===== config.mk =====
export PLATFORM = asap7
export DESIGN_NAME = alu_16_b
export DESIGN_NICKNAME = d
export VERILOG_FILES = /design/src/rtl/alu_16_b_pkg.sv /design/src/rtl/alu_16_b.sv
export SDC_FILE = /design/constraint.sdc
export NUM_CORES = 1
export LEC_CHECK = 0
export ABC_AREA = 1
export BUFFER_PORTS_ARGS = -buffer_cell BUFx2_ASAP7_75t_R
export CAP_MARGIN = 0
export CORE_MARGIN = 1
export CORE_UTILIZATION = 45
export CORNER = WC
export CTS_CLUSTER_SIZE = 24
export DETAILED_ROUTE_END_ITERATION = 16
export HOLD_SLACK_MARGIN = 2.0
export SLEW_MARGIN = 40
export SYNTH_ARGS = -nofsm -noshare
export SYNTH_HDL_FRONTEND = slang
export SYNTH_SLANG_ARGS = --single-unit

===== constraint.sdc =====
# times in ps, capacitances in fF
create_clock -name CLK -period 12080 [get_ports CLK]
set_input_delay 1208 -clock CLK [delete_from_list [all_inputs] [get_ports CLK]]
set_output_delay 1208 -clock CLK [all_outputs]
set_load 1 [all_outputs]

===== src/rtl/alu_16_b_pkg.sv =====
// alu_16_b_pkg: opcode constants, compare result codes and op classification for alu_16_b
package alu_16_b_pkg;

    localparam logic [3:0] OP_ADD   = 4'h0;
    localparam logic [3:0] OP_SUB   = 4'h1;
    localparam logic [3:0] OP_MUL   = 4'h2;
    localparam logic [3:0] OP_DIV   = 4'h3;
    localparam logic [3:0] OP_AND   = 4'h4;
    localparam logic [3:0] OP_OR    = 4'h5;
    localparam logic [3:0] OP_NAND  = 4'h6;
    localparam logic [3:0] OP_NOR   = 4'h7;
    localparam logic [3:0] OP_XOR   = 4'h8;
    localparam logic [3:0] OP_XNOR  = 4'h9;
    localparam logic [3:0] OP_CMPEQ = 4'hA;
    localparam logic [3:0] OP_CMPG  = 4'hB;
    localparam logic [3:0] OP_CMPL  = 4'hC;
    localparam logic [3:0] OP_SHR   = 4'hD;
    localparam logic [3:0] OP_SHL   = 4'hE;
    localparam logic [3:0] OP_NOP   = 4'hF;

    localparam int unsigned CMP_EQ_CODE = 1;
    localparam int unsigned CMP_GT_CODE = 2;
    localparam int unsigned CMP_LT_CODE = 3;

    typedef enum logic [2:0] {CLS_ARITH, CLS_LOGIC, CLS_CMP, CLS_SHIFT, CLS_NONE} op_class_e;

    // Opcodes are grouped in contiguous ranges, so class falls out of ordered compares
    function automatic op_class_e op_class(input logic [3:0] fun);
        return fun <= OP_DIV  ? CLS_ARITH :
               fun <= OP_XNOR ? CLS_LOGIC :
               fun <= OP_CMPL ? CLS_CMP   :
               fun <= OP_SHL  ? CLS_SHIFT : CLS_NONE;
    endfunction

endpackage


===== src/rtl/alu_16_b.sv =====
// alu_16_b: single-cycle unsigned ALU with a registered result and operation-class flags
module alu_16_b
    import alu_16_b_pkg::*;
#(
    parameter int WIDTH = 16
) (
    input  logic             CLK,
    input  logic             RST,
    input  logic [WIDTH-1:0] A,
    input  logic [WIDTH-1:0] B,
    input  logic [3:0]       ALU_FUN,
    output logic [WIDTH-1:0] ALU_OUT,
    output logic             Carry_Flag,
    output logic             Arith_Flag,
    output logic             Logic_Flag,
    output logic             CMP_Flag,
    output logic             Shift_Flag
);

    logic [WIDTH:0]     sum;
    logic [WIDTH:0]     diff;
    logic [2*WIDTH-1:0] prod;
    op_class_e          cls;
    logic [WIDTH-1:0]   alu_out_d, alu_out_q;
    logic               carry_d, carry_q;
    logic               arith_d, arith_q;
    logic               logic_d, logic_q;
    logic               cmp_d, cmp_q;
    logic               shift_d, shift_q;

    always_comb begin
        sum       = {1'b0, A} + {1'b0, B};
        diff      = {1'b0, A} - {1'b0, B};
        prod      = {{WIDTH{1'b0}}, A} * {{WIDTH{1'b0}}, B};
        cls       = op_class(ALU_FUN);
        alu_out_d = '0;
        carry_d   = 1'b0;
        case (ALU_FUN)
            OP_ADD: begin
                alu_out_d = sum[WIDTH-1:0];
                carry_d   = sum[WIDTH];
            end
            OP_SUB: begin
                alu_out_d = diff[WIDTH-1:0];
                carry_d   = diff[WIDTH];
            end
            OP_MUL: begin
                alu_out_d = prod[WIDTH-1:0];
                carry_d   = |prod[2*WIDTH-1:WIDTH];
            end
            // Divide by zero yields zero rather than propagating an undefined quotient
            OP_DIV:   alu_out_d = (B == '0) ? '0 : A / B;
            OP_AND:   alu_out_d = A & B;
            OP_OR:    alu_out_d = A | B;
            OP_NAND:  alu_out_d = ~(A & B);
            OP_NOR:   alu_out_d = ~(A | B);
            OP_XOR:   alu_out_d = A ^ B;
            OP_XNOR:  alu_out_d = ~(A ^ B);
            OP_CMPEQ: alu_out_d = (A == B) ? WIDTH'(CMP_EQ_CODE) : '0;
            OP_CMPG:  alu_out_d = (A > B) ? WIDTH'(CMP_GT_CODE) : '0;
            OP_CMPL:  alu_out_d = (A < B) ? WIDTH'(CMP_LT_CODE) : '0;
            OP_SHR:   alu_out_d = A >> 1;
            OP_SHL:   alu_out_d = A << 1;
            default:  alu_out_d = '0;
        endcase
        arith_d = cls == CLS_ARITH;
        logic_d = cls == CLS_LOGIC;
        cmp_d   = cls == CLS_CMP;
        shift_d = cls == CLS_SHIFT;
    end

    always_ff @(posedge CLK or negedge RST) begin
        if (!RST) begin
            alu_out_q <= '0;
            carry_q   <= 1'b0;
            arith_q   <= 1'b0;
            logic_q   <= 1'b0;
            cmp_q     <= 1'b0;
            shift_q   <= 1'b0;
        end else begin
            alu_out_q <= alu_out_d;
            carry_q   <= carry_d;
            arith_q   <= arith_d;
            logic_q   <= logic_d;
            cmp_q     <= cmp_d;
            shift_q   <= shift_d;
        end
    end

    assign ALU_OUT    = alu_out_q;
    assign Carry_Flag = carry_q;
    assign Arith_Flag = arith_q;
    assign Logic_Flag = logic_q;
    assign CMP_Flag   = cmp_q;
    assign Shift_Flag = shift_q;

endmodule


==> results of run 1 <==
stage by stage:
step                cell area [sq um]  cells  util [%]
finish                            394   4123      46.8
global route                      394   4123      46.8
CTS                               393   4113      46.6
floorplan                         385   3864         -
detailed placement                392   4109      46.5
global placement                  387   4067      46.0
worst paths after layout:
| check | startpoint | to | slack (ps) | cells past startpoint |
|---|---|---|---|---|
| setup / recovery | B[15] | ALU_OUT[0]$_DFF_PN0_ | 5406 | 120 |
| min in group CLK | ALU_FUN[3] | Arith_Flag$_DFF_PN0_ | 1193 | 2 |
| hold / removal | RST | ALU_OUT[11]$_DFF_PN0_ | 1124 | 1 |
| max in group asynchronous | RST | ALU_OUT[13]$_DFF_PN0_ | 10813 | 4 |
report_power, final:
| group | switching, W | leakage (nW) | total (W) | internal (W) |
|---|---|---|---|---|
| Combinational | 0.0000517 | 3760 | 0.000101 | 0.0000451 |
| Clock | 0.000000832 | 14.1 | 0.00000178 | 0.000000938 |
| Sequential | 0.000000138 | 47.1 | 0.00000196 | 0.00000177 |
critical path, delay by kind of cell:
family	cells	cell delay (ps)
fa+ha+maj	4	268
simple gates	51	2334
compound gates	44	1609
xor+xnor	1	72
buf+inv	20	1149
cell type report:
class,instances,area (sq um)
clock buffer,4,0.729
inverter,776,34.2
tie,21,0.919
sequential,21,7.96
multi-input combinational,2872,328
tap,268,7.81
timing repair buffer,161,14.3
fill,4867,449
placed cells by master (no fill, tap or decap), drive strengths merged, types with 21 or more instances in the layout:
cell	instances
INV	776
BUF	165
NAND2	500
AO32	28
AND3	64
DFFASRHQN	21
NOR2	451
NOR3	45
XNOR2	28
AO221	25
FA	200
AND2	293
NAND3	72
OR3	27
XOR2	193
OA21	43
AOI21	377
TIEHI	21
AO21	99
OAI21	340
metal layers:
layer  share of wire [%]  routed length [microns]  global-route usage [%]
M2                    37                     3780                    29.9
M4                    10                     1040                    2.08
M5                   1.7                      173                    1.60
M7                     0                        0                       0
M6                0.0099                        1                       0
M3                    51                     5110                    26.5
sequential cells by signal, summed over array words and instances (netlist names):
register and flops:
ALU_OUT 16, Arith_Flag 1, CMP_Flag 1, Carry_Flag 1, Logic_Flag 1, Shift_Flag 1
kinds of logic (layout without fill, tap and decap cells):
| logic type | Yosys count | count (layout) |
|---|---|---|
| xor gates and xnor gates | 221 | 221 |
| DFF | 21 | 21 |
| other | 1 | 21 |
| buffers and inverters | 950 | 941 |
| AOI/OAI and AO/OA | 951 | 951 |
| adders and majority gates | 216 | 216 |
| and+or+nand+nor | 1484 | 1484 |
==> metrics.md, run 1 <==
| Metric | Value |
|---|---|
| Adder-cell area share of the yosys netlist | `11.2%` |
| Power Dens Cells | `265 nW/um^2` |
| CTS Buf Count | `3` |
| # IOs | `59` |
| Actual slew at the worst max-slew pin | `193 ps` |
| Crit Path Class | `in2reg` |
| Largest net degree at the start of global routing | `36` |
| Most common cell on crit path | `OAI21x1` |
| #FFs+latches synth | `21` |
| Die height | `31.2 microns` |
| Post-synthesis compound-gate area fraction | `28.4%` |
| Rows | `around 110` |
| Max-slew headroom | `around 40%` |
| GRT Util Overall | `12.5%` |
| Sequential element share of the synthesized area | `slightly above 2%` |
| Worst hold path class | `in2async` |
| Residual DRC count | `0` |
| Cells after Synth | `3844` |
| Tcrit/Tclk final | `55.2%` |
| Main combinational cell family by area after synthesis | `simple AND/OR/NAND/NOR gates` |
| Netlist Area Pre-Place | `384 sq um` |
| CTS tree | `built` |
| Post-CTS setup buffer count | `0` |
| Total number of vias | `approximately 31k` |
| Die area | `a little under 1000 sq um` |
| Max VDD drop | `0.234 mV` |
| Worst hold slack | `1124 ps` |
| Slew Viols, Final | `0` |
| Initial drt markers | `683` |
| H-tree levels | `1` |
| Ratio of cells with drive above 1 in the final layout | `20.6%` |
| YS warnings | `1` |
| HPWL after DPL | `8.43 mm` |
| First-pass GRT wire length | `15.4 mm` |
| Area leader, netlist | `AOI21x1` |
| Final Power | `0.000104 W` |
| WL final | `10.1 mm` |
| Pre-CTS setup slack | `5370 ps` |
| Drt pass-1 iters | `5` |
| Fmax | `between 100 and 150 MHz` |
| Clock transition at the registers of the reported paths | `approximately 32 ps` |
| Static Leak | `3820 nW` |
| Count leader, synth | `INVx1` |
| Wirelength per Cell | `2.45 microns` |
| Hold Violations, Final | `0` |
| Post-synth top cells | `767 x INVx1, 486 x NAND2x1, 442 x NOR2x1` |
| Critical Path AT | `6717 ps` |
| Yosys cell types | `42` |
| Detail Route Antenna Nets | `0` |
| Status | `complete, no violations` |
| Area share of the largest cell type after synthesis | `11.4%` |
| MaxCap Viol Count | `0` |
| Final min period | `6674 ps` |
| Area contributors post-synth | `AOI21x1 11%, NAND2x1 11%, FAx1 11%, OAI21x1 10%, NOR2x1 10%` |
| Final setup fails | `0` |
| Grt ovf | `0` |
| Core outline area | `842 sq um` |
| Die Wd | `roughly 31 microns` |
| # port buffers | `58` |
| Drt via density | `around 7.5` |
| Simple-gate portion of the synthesized area | `36.6%` |
| Worst EP required | `12123 ps` |
| Critical path fanouts, max | `22` |
| Fin nets | `between 4k and 5k` |
| Clk root buf | `BUFx8` |
| Ant. Diodes | `0` |
| RSZ-0062 raised after global routing | `false` |
| Ys flop type | `DFFASRHQNx1` |
| Crit-path slowest cell | `BUFx2` |
| Syn-to-layout area delta | `2.48%` |
| Clock tree buffer depth | `2` |
| Startpoint types | `input pin` |
| Max incr delay on CP | `126 ps` |
| Final Worst Setup Slack | `roughly 5400 ps` |
| Hold_buf cts | `0` |
| Initial Util | `between 40 and 50%` |
| Post-synthesis xor/xnor area fraction | `9.22%` |
| CTS resizes | `0` |
| Critical Path Sink Type | `register` |
| RePlAce Congestion | `0.626` |
| TNS Setup | `0 ps` |
| Vias in the first global route | `27.9k` |
| Asr flop ratio synth | `100%` |
| Synth Area per Inst | `0.100 sq um` |
| Clk sink count | `21` |
Power figures use the tool's default switching activity.
==> run 2, diff against run 1 <==
PLACE_DENSITY = 0.65   (was not set)
clock period = 5580 ps   (was 12080 ps; I/O delays follow)
==> run 2 against run 1 <==
Cell count grew 0.27%; first-iteration DRC count shrank 28%; critical path depth shrank 5; routed wire length shrank 2.3%; sequential power grew 110%; via count grew 0.29%; clock-buffer cell count is the same; sequential cell count is the same; setup slack lost 5200 ps; critical path type unchanged; largest cell class unchanged.
==> metrics.md, run 2 (same netlist as run 1, synthesis figures left out) <==
| Metric | Value |
|---|---|
| Status | `complete, no violations` |
| Internal | `0.000104 W (+120%)` |
| Residual DRC count | `0 (unchanged)` |
| GRT Util Overall | `12.2% (-0.26 points)` |
| Net Sw Frac | `51.1% (+0.65 points)` |
| Final setup fails | `0 (unchanged)` |
| CTS tree | `built` |
| Die area | `975 sq um (unchanged)` |
| Switching power | `0.000112 W (+110%)` |
| Worst Path Buf+Inv | `16 (-20%)` |
| Die height | `31.2 microns (unchanged)` |
| Largest register FFs | `16 (unchanged)` |
| Actual slew at the worst max-slew pin | `184 ps (-9.18 ps)` |
| H-tree levels | `1 (unchanged)` |
| Critical Path AT | `5386 ps (-1331 ps)` |
| Die Wd | `31.2 microns (unchanged)` |
| Critical Path Sink Type | `register` |
| Sequential Power Share | `1.9% (about the same)` |
| RSZ-0062 raised after global routing | `false` |
| WL final | `9.87 mm (-2.3%)` |
| # port buffers | `58 (unchanged)` |
| Max VDD drop | `0.544 mV (+130%)` |
| Worst EP required | `5619 ps (-6504 ps)` |
| Initial drt markers | `490 (-28%)` |
| Power Dens Cells | `557 nW/um^2 (+110%)` |
| Ratio of cells with drive above 1 in the final layout | `20.9% (+0.23 points)` |
| Syn-to-layout area delta | `2.70%` |
| Hold_buf cts | `0 (unchanged)` |
| # placed instances | `4112 (+0.073%)` |
| Detail Route Antenna Nets | `0 (unchanged)` |
| Clk sink count | `21 (unchanged)` |
| First-pass GRT wire length | `15.1 mm (-1.5%)` |
| Most frequent cells in the layout | `761 x INVx1, 486 x NAND2x1, 442 x NOR2x1` |
| Core outline area | `842 sq um (unchanged)` |
| Max incr delay on CP | `95 ps (-31 ps)` |
| Critical path fanouts, max | `22 (unchanged)` |
| Comb power frac | `96.4% (about the same)` |
| CTS resizes | `0 (unchanged)` |
| Hold Violations, Final | `0 (unchanged)` |
| Rows | `107 (unchanged)` |
| Largest net degree at the start of global routing | `47 (+31%)` |
| Worst hold path class | `in2async` |
| Top delay family on crit path | `simple AND/OR/NAND/NOR gates` |
| Fmax | `187 MHz` |
| TNS Setup | `0 ps (unchanged)` |
| Most common cell on crit path | `AOI21x1` |
| Max-slew headroom | `42.6% (+2.9 points)` |
| Most common cell after layout, fill and taps aside | `INVx1` |
| MaxCap Viol Count | `0 (unchanged)` |
| CTS Buf Count | `3 (unchanged)` |
| Ant. Diodes | `0 (unchanged)` |
| Clk root buf | `BUFx8` |
| Total number of vias | `30.9k (+0.29%)` |
| RePlAce Congestion | `0.638 (+1.9%)` |
| Filler cell count | `4796 (-1.5%)` |
| Vias in the first global route | `27.6k (-0.98%)` |
| Clock transition at the registers of the reported paths | `32 ps (about the same)` |
| Crit-path slowest cell | `BUFx2` |
| Drt via density | `7.47 (about the same)` |
| Final min period | `around 5300 ps` |
| Worst hold slack | `476 ps (-648 ps)` |
| Post-CTS setup buffer count | `0 (unchanged)` |
| Clock power frac | `1.7% (about the same)` |
| Drt pass-1 iters | `4 (-1)` |
| Tcrit/Tclk final | `~96%` |
| Crit Path Class | `in2reg` |
| Startpoint types | `input pin` |
| Wirelength per Cell | `2.39 microns (-2.6%)` |
| Grt ovf | `0 (unchanged)` |
| Fin nets | `4105 (+0.27%)` |
| Slew Viols, Final | `0 (unchanged)` |
| Static Leak | `3820 nW (-0.12%)` |
| HPWL after DPL | `8.14 mm (-3.5%)` |
| Clock tree buffer depth | `2 (unchanged)` |
| Layout Cells excl Fill | `4134 (+0.27%)` |
| # IOs | `59 (unchanged)` |
| Initial Util | `45.6% (unchanged)` |
[run 2: path summary, 6_finish.rpt]
path / from / to / slack (ps) / cells after the start
worst min-delay path: RST / ALU_OUT[7]$_DFF_PN0_ / 476 / 1
min in group CLK: ALU_FUN[3] / Arith_Flag$_DFF_PN0_ / 550 / 2
worst max-delay path: B[3] / ALU_OUT[0]$_DFF_PN0_ / 233 / 115
max in group asynchronous: RST / ALU_OUT[13]$_DFF_PN0_ / 4998 / 3
[run 2: metrics by stage]
stage	utilization, %	total power [W]	cell area (sq um)	setup slack [ps]
after CTS	46.5	0.000220	392	260
after detailed placement	46.5	0.000216	391	184
final	46.9	0.000220	395	233
after global routing	46.9	0.000231	395	4.04
after floorplan	-	0.000196	385	581
after global placement	46.3	0.000215	390	239
[run 2: per-layer routing]
layer	part of all wire, %	track usage [%]	vias to the layer above	routed length (microns)
M1	-	-	11600	-
M2	36	29.7	17200	3560
M3	50	25.5	1982	4910
M4	13	2.65	105	1280
M5	1.2	1.03	0	122
M6	0	0	0	0
M7	0	0	-	0
[run 2: final cells by class]
type	instances	area, sq um	area share (%)
tie cells	21	0.919	0.233
clock buffers	4	0.729	0.185
repair buffers	172	15.1	3.84
well taps	268	7.81	1.98
flip-flops and latches	21	7.96	2.02
multi-input cells	2872	328	83.1
inverters	776	34.2	8.66
[run 2: power by group through the flow]
stage | Sequential, W | Clock (W) | Combinational, W
CTS | 0.00000421 | 0.00000373 | 0.000212
global route | 0.00000425 | 0.00000384 | 0.000223
global placement | 0.00000429 | 0 | 0.000211
floorplan | 0.00000415 | 0 | 0.000192
detailed placement | 0.00000429 | 0 | 0.000212
finish | 0.00000420 | 0.00000370 | 0.000212
==> run 3, diff against run 2 <==
CORE_ASPECT_RATIO = 0.7   (was not set)
==> run 3 against run 2 <==
Utilization is 0.44 points lower; clock-buffer cell count stayed put; largest power group unchanged; routed wire length is 6.2% higher; non-clock buffer count is 5 higher; critical path type unchanged; hold slack better by 4.7 ps; largest cell class unchanged; sequential cell count stayed put; sequential share of layout area hardly changed; critical path depth stayed put; highest routed layer is now M6; setup slack better by 3.3 ps; first-iteration DRC count is 30% higher; clock power is 16% lower.
==> metrics.md, run 3 (same netlist as run 1, synthesis figures left out) <==
| Metric | Value |
|---|---|
| Status | `complete, no violations` |
| Syn-to-layout area delta | `2.37%` |
| H-tree levels | `1 (unchanged)` |
| Clock tree buffer depth | `2 (unchanged)` |
| Vias in the first global route | `27.6k (+0.11%)` |
| Fmax | `187 MHz (about the same)` |
| Switching power | `0.000116 W (+3.3%)` |
| MaxCap Viol Count | `0 (unchanged)` |
| Ratio of cells with drive above 1 in the final layout | `21.0% (+0.13 points)` |
| Tcrit/Tclk final | `95.8% (about the same)` |
| Largest register FFs | `16 (unchanged)` |
| Initial drt markers | `637 (+30%)` |
| TNS Setup | `0 ps (unchanged)` |
| Total number of vias | `31.6k (+2.4%)` |
| Final min period | `5344 ps (-3.32 ps)` |
| Max incr delay on CP | `95 ps (about the same)` |
| RSZ-0062 raised after global routing | `false` |
| Worst Path Buf+Inv | `17 (+1)` |
| Max VDD drop | `0.795 mV (+46%)` |
| # placed instances | `4073 (-0.95%)` |
| Grt ovf | `0 (unchanged)` |
| Rows | `90 (-16%)` |
| Die height | `26.5 microns (-15%)` |
| GRT Util Overall | `12.8% (+0.58 points)` |
| Die Wd | `36.9 microns (+18%)` |
| Wirelength per Cell | `2.56 microns (+7.2%)` |
| Internal | `0.000103 W (-0.25%)` |
| Core outline area | `848 sq um (+0.62%)` |
| Filler cell count | `4659 (-2.9%)` |
| Critical Path Sink Type | `register` |
| Clk root buf | `BUFx8` |
| Detail Route Antenna Nets | `0 (unchanged)` |
| Fin nets | `4110 (+0.12%)` |
| Die area | `977 sq um (+0.19%)` |
| Actual slew at the worst max-slew pin | `186 ps (+2.49 ps)` |
| Most frequent cells in the layout | `760 x INVx1, 486 x NAND2x1, 442 x NOR2x1` |
| Crit-path slowest cell | `BUFx2` |
| Max-slew headroom | `41.8% (-0.78 points)` |
| WL final | `10.5 mm (+6.2%)` |
| Clock power frac | `1.4% (-0.3 points)` |
| Comb power frac | `96.7% (+0.3 points)` |
| CTS tree | `built` |
| Most common cell after layout, fill and taps aside | `INVx1` |
| Largest net degree at the start of global routing | `36 (-23%)` |
| Initial Util | `45.3% (-0.28 points)` |
| Static Leak | `3810 nW (-0.20%)` |
| Sequential Power Share | `1.9% (about the same)` |
| # IOs | `59 (unchanged)` |
| Clock transition at the registers of the reported paths | `26 ps (-5 ps)` |
| Clk sink count | `21 (unchanged)` |
| Most common cell on crit path | `OAI21x1` |
| Layout Cells excl Fill | `4097 (-0.90%)` |
| Critical Path AT | `5381 ps (-4 ps)` |
| Ant. Diodes | `0 (unchanged)` |
| Startpoint types | `input pin` |
| Slew Viols, Final | `0 (unchanged)` |
| # port buffers | `58 (unchanged)` |
| First-pass GRT wire length | `15.7 mm (+3.8%)` |
| HPWL after DPL | `8.76 mm (+7.6%)` |
| Crit Path Class | `in2reg` |
| Drt via density | `7.71 (+3.3%)` |
| RePlAce Congestion | `0.660 (+3.5%)` |
| Worst EP required | `5618 ps (about the same)` |
| Residual DRC count | `0 (unchanged)` |
| Worst hold path class | `in2async` |
| Power Dens Cells | `568 nW/um^2 (+1.9%)` |
| Critical path fanouts, max | `29 (+32%)` |
| Final setup fails | `0 (unchanged)` |
| Net Sw Frac | `52.0% (+0.87 points)` |
| Top delay family on crit path | `simple AND/OR/NAND/NOR gates` |
| Hold Violations, Final | `0 (unchanged)` |
| CTS Buf Count | `3 (unchanged)` |
| Drt pass-1 iters | `4 (unchanged)` |
## run 3: power by group through the flow
| stage | clock (W) | sequential, W | combinational (W) |
|---|---|---|---|
| 4_1_cts | 0.00000311 | 0.00000418 | 0.000216 |
| 6_report | 0.00000312 | 0.00000415 | 0.000216 |
| 2_1_floorplan | 0 | 0.00000415 | 0.000192 |
| 3_3_place_gp | 0 | 0.00000424 | 0.000214 |
| 5_1_grt | 0.00000325 | 0.00000420 | 0.000227 |
| 3_5_place_dp | 0 | 0.00000425 | 0.000215 |
## run 3: layout make-up
type                       instances  area [sq um]  share of cell area (%)
clock buffer                       4         0.598                   0.152
sequential                        21          7.96                    2.02
inverter                         776          34.2                    8.69
multi-input combinational       2872           328                    83.4
tie                               21         0.919                   0.233
timing repair buffer             177          15.2                    3.87
tap                              226          6.59                    1.67
## run 3: what timing repair did
| item | CTS | global route |
|---|---|---|
| setup buffers | 0 | 6 |
| gates resized for setup | 0 | 1 |
| setup endpoints to repair | 0 | 1 |
| hold buffers | 0 | 0 |
## run 3: worst max-delay path by stage
stage,from,to,cells after the start
after CTS,B[10],ALU_OUT[0]$_DFF_PN0_,117
after detailed placement,B[10],ALU_OUT[0]$_DFF_PN0_,117
after floorplan,B[14],ALU_OUT[0]$_DFF_PN0_,121
final,B[3],ALU_OUT[0]$_DFF_PN0_,115
after global routing,B[3],ALU_OUT[0]$_DFF_PN0_,114
after global placement,B[10],ALU_OUT[0]$_DFF_PN0_,114
## run 3: routing by layer
metal	global-route usage (%)	vias up	share of wire, %	wire, microns
M1	-	11600	-	-
M2	33.8	17200	38	3980
M3	21.6	2624	41	4280
M4	6.24	152	19	2040
M5	1.17	13	1.6	163
M6	0.229	0	0.19	20
M7	0	-	0	0
## run 3: stage by stage
| stage | hold slack [ps] | total power (W) | util [%] | cell area (sq um) | worst slack [ps] |
|---|---|---|---|---|---|
| 2_1_floorplan | 530 | 0.000196 | - | 385 | 581 |
| 3_3_place_gp | 595 | 0.000218 | 45.9 | 389 | 241 |
| 3_5_place_dp | 595 | 0.000219 | 46.1 | 390 | 160 |
| 4_1_cts | 516 | 0.000223 | 46.1 | 391 | 229 |
| 5_1_grt | 479 | 0.000235 | 46.4 | 394 | 6.54 |
| 6_report | 480 | 0.000223 | 46.4 | 394 | 236 |
